[config.mk]
export PLATFORM = ihp-sg13g2
export DESIGN_NAME = enc_frame_sched
export DESIGN_NICKNAME = d
export VERILOG_FILES = /design/src/rtl/enc_frame_sched.sv
export SDC_FILE = /design/constraint.sdc
export NUM_CORES = 1
export LEC_CHECK = 0
export ABC_AREA = 0
export BUFFER_PORTS_ARGS = -buffer_cell sg13g2_buf_2
export CORE_ASPECT_RATIO = 0.75
export CORE_MARGIN = 20
export CORE_UTILIZATION = 35
export CTS_BUF_LIST = sg13g2_buf_8 sg13g2_buf_16
export DETAILED_ROUTE_END_ITERATION = 8
export HOLD_SLACK_MARGIN = 0.08
export PLACE_DENSITY = 0.58
export SYNTH_ARGS = -nofsm -noshare
export SYNTH_HDL_FRONTEND = slang
export SYNTH_SLANG_ARGS = --single-unit
[constraint.sdc]
create_clock -name clk -period 1.3 [get_ports clk]
set_clock_uncertainty 0.1 [all_clocks]
set_input_delay 0.26 -clock clk [delete_from_list [all_inputs] [get_ports clk]]
set_output_delay 0.26 -clock clk [all_outputs]
set_load 0.01 [all_outputs]
[src/rtl/enc_frame_sched.sv]
// enc_frame_sched: shares one 8b/10b frame encoder between NREQ byte-stream
// requesters using round-robin arbitration. Each frame is sent to the encoder
// as four K28.1 preamble words, the payload bytes, and a K23.7 end marker,
// followed by a quiet window while the encoder emits its own trailer.
// Build option: define SCHED_PRIO0_EN to make requester 0 win every
// arbitration it takes part in. The remaining requesters still rotate.
//
// state | meaning
// IDLE  | no frame in flight; arbitrate over src_valid
// PRE   | emitting preamble words 2..4 (K28.1)
// DATA  | forwarding the owner's payload bytes
// DRAIN | frame truncated at MAX_LEN; discarding bytes up to src_last
// EOP   | emitting the K23.7 end marker
// TRAIL | quiet window while the encoder appends CRC/K28.5

module enc_frame_sched #(
  parameter int NREQ      = 4,
  parameter int MAX_LEN   = 64,
  parameter int TRAIL_CYC = 6
) (
  input  logic              clk,
  input  logic              reset,
  input  logic [NREQ-1:0]   src_valid,
  input  logic [8*NREQ-1:0] src_data,
  input  logic [NREQ-1:0]   src_last,
  output logic [NREQ-1:0]   src_ready,
  output logic [NREQ-1:0]   gnt,
  output logic              enc_pushin,
  output logic [8:0]        enc_datain,
  output logic              enc_startin,
  output logic              err_overlen,
  output logic              busy
);

  localparam int PW = $clog2(NREQ);
  localparam int TW = (TRAIL_CYC > 1) ? $clog2(TRAIL_CYC) : 1;
  localparam logic [8:0]    K28_1      = 9'h13C;
  localparam logic [8:0]    K23_7      = 9'h1F7;
  localparam logic [7:0]    MAX_LEN_B  = 8'(MAX_LEN);
  localparam logic [TW-1:0] TRAIL_LOAD = TW'(TRAIL_CYC - 1);

  typedef enum logic [2:0] {
    S_IDLE, S_PRE, S_DATA, S_DRAIN, S_EOP, S_TRAIL
  } state_t;

  state_t            state_q, state_d;
  logic [NREQ-1:0]   gnt_q, gnt_d;
  logic [PW-1:0]     rr_q, rr_d;
  logic [7:0]        len_q, len_d;
  logic [1:0]        pre_q, pre_d;
  logic [TW-1:0]     trail_q, trail_d;
  logic              push_q, push_d;
  logic [8:0]        data_q, data_d;
  logic              start_q, start_d;
  logic              err_q, err_d;

  logic [PW:0]       rot_sh;
  logic [2*NREQ-1:0] rot_dbl;
  logic [PW-1:0]     win_off;
  logic [PW:0]       win_sum;
  logic [PW-1:0]     win_idx;
  logic              win_found;

  logic [7:0]        own_byte;
  logic              own_valid;
  logic              own_last;

  // Rotate requests so the search starts at rr_q+1, then map the hit back.
  always_comb begin
    rot_sh    = {1'b0, rr_q} + (PW+1)'(1);
    rot_dbl   = {src_valid, src_valid} >> rot_sh;
    win_off   = '0;
    win_found = 1'b0;
    for (int k = 0; k < NREQ; k++) begin
      if (!win_found && rot_dbl[k]) begin
        win_found = 1'b1;
        win_off   = PW'(k);
      end
    end
    win_sum = {1'b0, rr_q} + {1'b0, win_off} + (PW+1)'(1);
    if (win_sum >= (PW+1)'(NREQ)) begin
      win_sum = win_sum - (PW+1)'(NREQ);
    end
    win_idx = win_sum[PW-1:0];
`ifdef SCHED_PRIO0_EN
    if (src_valid[0]) begin
      win_found = 1'b1;
      win_idx   = '0;
    end
`else
`endif
  end

  // Select the current owner's byte lane via the one-hot grant.
  always_comb begin
    own_byte = '0;
    for (int i = 0; i < NREQ; i++) begin
      if (gnt_q[i]) begin
        own_byte = src_data[8*i +: 8];
      end
    end
  end

  assign own_valid = |(src_valid & gnt_q);
  assign own_last  = |(src_last & gnt_q);

  // Next-state, next-output and combinational ready logic.
  always_comb begin
    state_d   = state_q;
    gnt_d     = gnt_q;
    rr_d      = rr_q;
    len_d     = len_q;
    pre_d     = pre_q;
    trail_d   = trail_q;
    push_d    = 1'b0;
    data_d    = data_q;
    start_d   = 1'b0;
    err_d     = 1'b0;
    src_ready = '0;
    case (state_q)
      S_IDLE: begin
        if (win_found) begin
          gnt_d   = NREQ'(1) << win_idx;
          rr_d    = win_idx;
          push_d  = 1'b1;
          data_d  = K28_1;
          start_d = 1'b1;
          pre_d   = 2'd2;
          len_d   = '0;
          state_d = S_PRE;
        end
      end
      S_PRE: begin
        push_d = 1'b1;
        data_d = K28_1;
        if (pre_q == 2'd0) begin
          state_d = S_DATA;
        end else begin
          pre_d = pre_q - 2'd1;
        end
      end
      S_DATA: begin
        src_ready = gnt_q;
        if (own_valid) begin
          push_d = 1'b1;
          data_d = {1'b0, own_byte};
          len_d  = len_q + 8'd1;
          if (own_last) begin
            state_d = S_EOP;
          end else if (len_q + 8'd1 == MAX_LEN_B) begin
            err_d   = 1'b1;
            state_d = S_DRAIN;
          end
        end
      end
      S_DRAIN: begin
        src_ready = gnt_q;
        if (own_valid && own_last) begin
          state_d = S_EOP;
        end
      end
      S_EOP: begin
        push_d  = 1'b1;
        data_d  = K23_7;
        trail_d = TRAIL_LOAD;
        state_d = S_TRAIL;
      end
      S_TRAIL: begin
        if (trail_q == '0) begin
          gnt_d   = '0;
          state_d = S_IDLE;
        end else begin
          trail_d = trail_q - TW'(1);
        end
      end
      default: begin
        gnt_d   = '0;
        state_d = S_IDLE;
      end
    endcase
  end

  // State and output registers; reset aborts any frame immediately.
  always_ff @(posedge clk or posedge reset) begin
    if (reset) begin
      state_q <= S_IDLE;
      gnt_q   <= '0;
      rr_q    <= PW'(NREQ - 1);
      len_q   <= '0;
      pre_q   <= '0;
      trail_q <= '0;
      push_q  <= 1'b0;
      data_q  <= '0;
      start_q <= 1'b0;
      err_q   <= 1'b0;
    end else begin
      state_q <= state_d;
      gnt_q   <= gnt_d;
      rr_q    <= rr_d;
      len_q   <= len_d;
      pre_q   <= pre_d;
      trail_q <= trail_d;
      push_q  <= push_d;
      data_q  <= data_d;
      start_q <= start_d;
      err_q   <= err_d;
    end
  end

  assign gnt         = gnt_q;
  assign enc_pushin  = push_q;
  assign enc_datain  = data_q;
  assign enc_startin = start_q;
  assign err_overlen = err_q;
  assign busy        = (state_q != S_IDLE);

endmodule

==> flow_summary.toml, run 1 <==
[setup_path]
crit_chain = "nor2b_2, buf_8, and4_1, a221oi_1, nand3b_1, mux2_1"
path_max_fanout = 6
critPathLaunchType = "flop"
end_kind = "flop"
worstPathArrival_ps = 1170
critPathBufInv = 1
ff2ff_setup_slack_ps = 80
setup.worst_path.class = "reg2reg"
slowest_stage = "dfrbpq_2"
reg2reg_to = "state_q[1]"
r2r-start = "state_q[1]"
crit_path_max_incr_delay_ps = 200
reg2reg_depth = 6
cp.required_ps = 1250
critical_path.top_delay_family = "simple AND/OR/NAND/NOR gates"

[route]
wl_metal2_mm = 4.217
wl_mm = 9.173
drc = 0
drt.antenna.violating_nets = 0
wl_metal3_mm = 4.899
wl_metal4_um = 52
wl_per_cell_um = 22.76
viasPerCell = 5.538
drt_iter0_markers = 114
vias = 2232
dr.pass1.iters = 4

[clock_network]
cts_tree = "built"
worst_skew_pair.late_latency_ps = 170
cts.sinks = 34
ctsHoldBuffers = 0
path_clk_slew_ps = 30
cts.path.max_buffers = 2
cts-buffers-inserted = 9
htree_levels = 3
cts_root_buf = "buf_8"

[power]
vdd_drop_max_uv = 9562
power.leakage_nw = 362.8
power_density_mw_per_mm2 = 946.1
power.total_mw = 4.954

[place]
pre_cts_ws_ps = -35.17
portBuffers = 62
place_area_mm2 = 0.004899
dp.cells = 384
gp_congestion = 0.5771
dpl.hpwl_mm = 7.564

[sta]
period_share_pct = 94.01
layout_setup_ws_ps = 77.89
fmax_ghz = 0.8183
maxSlewViolCount = 0
hold_viol = 0
whs_ps = 169.5
drv_fanout = 0
min_period_ps = 1222
setup_viol = 0
worst_slew_pin_slew_ps = 245.6
slew_headroom_pct = 90.20

[floorplan]
num_rows = 23
start_util_pct = 37.01
io-pin-count = 63
die_width_um = 162.2
die_h_um = 131.7
taps = 0
core_mm2 = 0.01060
die_area_mm2 = 0.02137

[cells_and_area]
n_antenna_cell = 0
synthToLayoutAreaGrowth_pct = 33.49
final_cell_mix = "69 x buf_2, 60 x buf_1, 34 x o21ai_1"
drive_gt1_share_pct = 25.06
fin_nets = 441
fin_cells = 403
final_common_cell = "buf_2"
fin_area_mm2 = 0.005236

[worst_hold_path]
hp-class = "in2reg"
worstHoldPathCells = 3
holdPathEnd = "enc_datain[3]"
hp-start = "src_data[27]"

[yosys]
synth_warnings = 1
netlist_area_mm2 = 0.003923
synthCells = 267
syn_area_per_cell_um2 = 14.69
synthFlopType = "dfrbpq_1"
synth-seq-cells = 34
ys_seq_area_share_pct = 42.46
synth.distinct_cells = 31
synth.net_count = 309

[global_routing]
grt_pass1_vias = 2419
grt_antenna_before_repair = 0
grtUsageTotal_pct = 5.946
grt_max_degree = 9
grt_pass1_wl_mm = 14.54
grt-ovfl-total = 0

[flow_run]
drv_cap = 0

[outcome]
status = "completed"
[synth_stat cells (2+ instances only)]
cell / instances / share of area (%)
or2_1: 2 / 0.46
mux2_1: 3 / 1.4
nand4_1: 2 / 0.56
buf_4: 2 / 0.74
nor2_1: 12 / 2.2
nand2_1: 30 / 5.6
nand2b_1: 17 / 3.9
inv_1: 14 / 1.9
and2_1: 12 / 2.8
nand3b_1: 4 / 1.3
a21oi_1: 20 / 4.6
nor2b_2: 2 / 0.65
buf_1: 8 / 1.5
and4_1: 2 / 0.74
dfrbpq_1: 34 / 42
and3_1: 2 / 0.65
buf_8: 4 / 2.4
a21o_1: 6 / 1.9
nand3_1: 8 / 1.9
a22oi_1: 10 / 2.8
a221oi_1: 13 / 4.8
nor3_1: 8 / 1.9
buf_2: 2 / 0.46
nor4_1: 3 / 0.83
o21ai_1: 34 / 7.9
nor2b_1: 8 / 1.9
[how the worst max path moves through the flow]
stage,start,depth (start not counted),endpoint
2_1_floorplan,len_q[0],6,state_q[1]
3_3_place_gp,src_valid[3],7,gnt[2]
3_5_place_dp,src_valid[0],7,enc_datain[5]
4_1_cts,state_q[2],4,busy
5_1_grt,state_q[1],6,state_q[1]
6_report,state_q[1],6,state_q[1]
[metrics by stage]
step	setup TNS (ps)	util (%)
detailed placement	-176.9	46.22
CTS	0	48.65
global route	-3.540	49.40
floorplan	0	-
finish	0	49.40
global placement	-43.65	46.22
[metal layers]
metal / GRT usage, % / share of wire, %
Metal4: 0 / 0.57
Metal3: 11.23 / 53
Metal2: 12.67 / 46
Metal5: 0 / 0.033
[layout make-up]
class / instances / area [um^2]
fillers: 650 / 5363
multi-input cells: 202 / 1992
flip-flops and latches: 34 / 1675
repair buffers: 137 / 1241
clock buffers: 9 / 212.3
inverters: 15 / 83.46
clock inverters: 6 / 32.66
[worst min-delay path, delay by kind of cell]
kind / cells / cell delay, ps
compound gates: 1 / 40
buf+inv: 1 / 60
simple gates: 1 / 40
[power by group]
part / total (mW) / switching (mW) / internal, mW
combinational: 2.05 / 1.08 / 0.967
clock: 0.815 / 0.294 / 0.521
sequential: 2.09 / 0.179 / 1.91
total: 4.95 / 1.56 / 3.40
[sequential cells by signal (all words and copies together), names as in the netlist]
signal,count
len_q,8
enc_datain,9
gnt,4
err_overlen,1
enc_startin,1
enc_pushin,1
state_q,3
pre_q,2
rr_q,2
trail_q,3
[logic make-up (layout without fill, tap and decap cells)]
family | count (synthesis) | count (layout) | share of synthesized area (%)
flip-flops | 34 | 34 | 42.46
multiplexers | 3 | 3 | 1.388
XOR/XNOR | 1 | 1 | 0.3701
AO/OA/AOI/OAI | 83 | 83 | 22.01
buffers and inverters | 31 | 167 | 7.216
AND/OR/NAND/NOR | 115 | 115 | 26.55
[what timing repair did]
item                       in CTS  in global routing
setup buffers                   1                  4
pin swaps                       0                 10
setup endpoints to repair       4                 24
gates resized for setup         2                 15
No activity file was read; power rests on OpenSTA's default activity.
==> run 2: changes to the inputs <==
==> constraint.sdc (replaced) <==
create_clock -name clk -period 1.2 [get_ports clk]
set_clock_uncertainty 0.1 [all_clocks]
set_input_delay 0.24 -clock clk [delete_from_list [all_inputs] [get_ports clk]]
set_output_delay 0.24 -clock clk [all_outputs]
set_load 0.1 [all_outputs]
==> flow_summary.toml, run 2 (synthesis results as in run 1) <==
[outcome]
status = "complete, but fails checks"
violations = "setup timing"

[power]
pwr-share-seq_pct = 34.2
clock_power_share_pct = 14.0
vdd_drop_max_uv = 14140
power_density_mw_per_mm2 = 1176
intPower_mw = 3.964
power.switching_mw = 2.628
p_comb_share_pct = 51.8
power.leakage_nw = 349.2
swShare_pct = 39.87

[floorplan]
start_util_pct = 37.01
die_h_um = 131.7
die_width_um = 162.2
die_area_mm2 = 0.02137
taps = 0
core_mm2 = 0.01060
num_rows = 23
io-pin-count = 63

[cells_and_area]
final_cell_mix = "70 x buf_1, 66 x buf_2, 34 x o21ai_1"
largest_reg_flops = 9
final_common_cell = "buf_1"
n_antenna_cell = 0
fin_nets = 458
post-route-util_pct = 52.88
drive_gt1_share_pct = 27.08
synthToLayoutAreaGrowth_pct = 42.88
fin_area_mm2 = 0.005605

[global_routing]
grtUsageTotal_pct = 6.346
grt-ovfl-total = 0
grt_pass1_vias = 2518
grt_max_degree = 9
grt_pass1_wl_mm = 15.40
grt_antenna_before_repair = 0

[sta]
period_share_pct = 104.5
drv_fanout = 0
whs_ps = 142.2
min_period_ps = 1253
rsz0062_at_grt = "yes"
layout_setup_ws_ps = -53.44
slew_headroom_pct = 91.10
setup_viol = 15
maxSlewViolCount = 0
fmax_ghz = 0.7978
hold_viol = 0
worst_slew_pin_slew_ps = 223.2

[worst_hold_path]
hp-class = "in2reg"
worstHoldPathCells = 3
holdPathEnd = "enc_datain[3]"
hp-start = "src_data[27]"

[setup_path]
ff2ff_setup_slack_ps = -50
critPathLaunchType = "flop"
r2r-start = "state_q[1]"
cp.required_ps = 1140
end_kind = "flop"
setup.worst_path.class = "reg2reg"
reg2reg_to = "state_q[2]"
reg2reg_depth = 7
worstPathArrival_ps = 1200
path_max_fanout = 5

[flow_run]
drv_cap = 0

[clock_network]
cts.path.max_buffers = 2
cts_root_buf = "buf_8"
htree_levels = 3
path_clk_slew_ps = 30
cts-buffers-inserted = 9
cts_tree = "built"
cts.sinks = 34
worst_skew_pair.late_latency_ps = 170

[route]
viasPerCell = 5.822
drt_iter0_markers = 118
wl_per_cell_um = 23.77
dr.pass1.iters = 4
vias = 2451
wl_mm = 10.01
drc = 0
drt.antenna.violating_nets = 0

[place]
gp_congestion = 0.5817
portBuffers = 62
place_area_mm2 = 0.005151
dpl.hpwl_mm = 7.831
[run 2: through the flow]
stage	total power, mW	cells	worst slack, ps	setup TNS, ps
global placement	5.409	389	-104.6	-1682
global route	6.947	421	-140.8	-2639
floorplan	4.383	267	-89.57	-819.9
finish	6.592	421	-53.44	-215.2
detailed placement	5.420	389	-134.2	-2319
CTS	6.500	417	-38.85	-272.3
[run 2: how the worst max path moves through the flow]
stage,slack (ps),cells after the start,from,to
CTS,-40,6,len_q[0],state_q[2]
floorplan,-90,6,gnt[3],state_q[1]
global placement,-100,7,src_valid[2],gnt[0]
global route,-140,7,gnt[2],enc_datain[0]
finish,-50,7,state_q[1],state_q[2]
detailed placement,-130,7,src_valid[0],enc_datain[7]
[run 2: cell type report]
type	count	area [um^2]
Inverter	15	85.28
Clock buffer	9	212.3
Sequential cell	34	1678
Fill cell	617	4995
Multi-Input combinational cell	202	1992
Clock inverter	7	38.10
Timing Repair Buffer	154	1598
[run 2: power groups by stage]
stage / Sequential (mW) / Clock [mW] / Combinational (mW)
finish: 2.25 / 0.921 / 3.42
CTS: 2.25 / 0.929 / 3.32
global placement: 2.26 / 0 / 3.15
detailed placement: 2.26 / 0 / 3.16
global route: 2.29 / 0.974 / 3.68
floorplan: 2.93 / 0 / 1.46
[run 2: timing repair]
item,4_1_cts,5_1_grt
hold buffers,0,0
setup buffers,12,6
resized for setup,12,9
setup endpoints to repair,22,35
cloned,0,0
pin swaps,10,11
[run 2: metal layers]
layer | routed length (um) | vias up | global-route usage [%]
Metal1 | - | 1278 | -
Metal3 | 5231 | 46 | 11.80
Metal5 | 0 | - | 0
Metal4 | 154 | 0 | 0.06397
Metal2 | 4624 | 1127 | 13.69
[run 2: critical path: stages, from the launching register on]
cell      delay [ps]
dfrbpq_2         200
nor2b_2          110
buf_1             80
and4_1           100
a221oi_1         190
nand3b_1         170
buf_1            100
o21ai_1           80
==> run 3: changes to the inputs <==
--- a/config.mk
+++ b/config.mk
@@ -13,7 +13,7 @@
 export CTS_BUF_LIST = sg13g2_buf_8 sg13g2_buf_16
 export DETAILED_ROUTE_END_ITERATION = 8
 export HOLD_SLACK_MARGIN = 0.08
-export PLACE_DENSITY = 0.58
+export REMOVE_ABC_BUFFERS = 1
 export SYNTH_ARGS = -nofsm -noshare
 export SYNTH_HDL_FRONTEND = slang
 export SYNTH_SLANG_ARGS = --single-unit
==> flow_summary.toml, run 3 (synthesis results as in run 1) <==
[sta]
drv_fanout = 0
rsz0062_at_grt = "yes"
setup_viol = 16
whs_ps = 152.7
slew_headroom_pct = 90.52
worst_slew_pin_slew_ps = 237.7
period_share_pct = 103.6
min_period_ps = 1244
layout_setup_ws_ps = -43.70
maxSlewViolCount = 0
fmax_ghz = 0.8041
hold_viol = 0

[clock_network]
ctsHoldBuffers = 0
htree_levels = 3
cts_root_buf = "buf_8"
worst_skew_pair.late_latency_ps = 170
cts_tree = "built"
cts.sinks = 34
cts-buffers-inserted = 9
cts.path.max_buffers = 2
path_clk_slew_ps = 30

[route]
drt_iter0_markers = 119
viasPerCell = 5.829
wl_mm = 10.20
dr.pass1.iters = 4
wl_per_cell_um = 23.82
drc = 0
vias = 2495
drt.antenna.violating_nets = 0

[setup_path]
r2r-start = "state_q[1]"
crit_path_end = "enc_datain[1]"
crit_path_start = "state_q[1]"
ff2ff_setup_slack_ps = -40
setup.worst_path.class = "reg2reg"
critPathLaunchType = "flop"
reg2reg_depth = 6
reg2reg_to = "enc_datain[1]"
cp.required_ps = 1130
worstPathArrival_ps = 1170
end_kind = "flop"
path_max_fanout = 5

[outcome]
violations = "setup timing"
status = "complete, but fails checks"

[cells_and_area]
n_antenna_cell = 0
multi_input_area_mm2 = 0.002085
fin_cells = 428
fin_nets = 466
fill_cells = 604
synthToLayoutAreaGrowth_pct = 47.73
final_common_cell = "buf_2"
seq_area_mm2 = 0.001680
drive_gt1_share_pct = 32.71
final_cell_mix = "74 x buf_2, 70 x buf_1, 34 x o21ai_1"
largest_reg_flops = 9

[place]
gp_congestion = 0.5890
dp.cells = 393
portBuffers = 62
dpl.hpwl_mm = 8.034

[floorplan]
num_rows = 23
die_h_um = 131.7
die_area_mm2 = 0.02137
core_mm2 = 0.01060
die_width_um = 162.2
start_util_pct = 37.01
io-pin-count = 63
taps = 0

[global_routing]
grt_antenna_before_repair = 0
grt_pass1_wl_mm = 15.50
grt_max_degree = 9
grt-ovfl-total = 0
grtUsageTotal_pct = 6.453
grt_pass1_vias = 2508

[worst_hold_path]
hp-class = "in2reg"
hp-start = "src_data[27]"

[flow_run]
drv_cap = 0

[power]
power.total_mw = 6.780
vdd_drop_max_uv = 17150
power.leakage_nw = 344.7
power_density_mw_per_mm2 = 1170
run 3: routing by layer:
metal	vias up	GRT usage (%)	part of all wire, %	wire [um]
Metal1	1294	-	-	-
Metal2	1123	14.43	48	4919
Metal3	78	11.64	48	4929
Metal4	0	0.02132	3.4	346
Metal5	-	0	0	0
run 3: final cells by class:
cell class / count / share of cell area (%)
Inverter: 15 / 1.565
Timing Repair Buffer: 162 / 29.24
Multi-Input combinational cell: 202 / 35.97
Sequential cell: 34 / 28.99
Clock buffer: 9 / 3.663
Clock inverter: 6 / 0.5636
run 3: where the power goes:
part / total, mW / switching, mW / internal, mW
registers: 2.29 / 0.210 / 2.08
logic: 3.60 / 2.16 / 1.44
clock network: 0.890 / 0.325 / 0.564
total: 6.78 / 2.69 / 4.09
run 3: worst min path at each step:
stage,to,slack [ps],cells after the start
floorplan,err_overlen,160,1
global placement,enc_datain[6],180,2
detailed placement,enc_datain[0],180,2
CTS,enc_datain[3],140,3
global route,enc_datain[3],140,3
finish,enc_datain[3],150,3
run 3: critical path: stages, from the launching register on:
cell	delay [ps]
dfrbpq_2	210
nor2b_2	150
buf_2	120
and2_2	120
a221oi_1	100
or2_1	180
o21ai_1	120
run 3: what timing repair did:
item                                    in CTS  in global routing
setup buffers                               12                  9
endpoints found under the setup margin      24                 34
pin swaps                                   15                 23
resized for setup                           22                 32
run 3: per-stage QoR:
step	instance area, um^2	TNS, ps	utilization, %	setup WS, ps
after floorplan	3723	-9751	-	-547.9
after global placement	5166	-1799	48.73	-115.5
after detailed placement	5166	-2278	48.73	-156.3
after CTS	5579	-35.80	52.64	-15.68
after global routing	5795	-1625	54.67	-108.8
final	5795	-366.3	54.67	-43.70
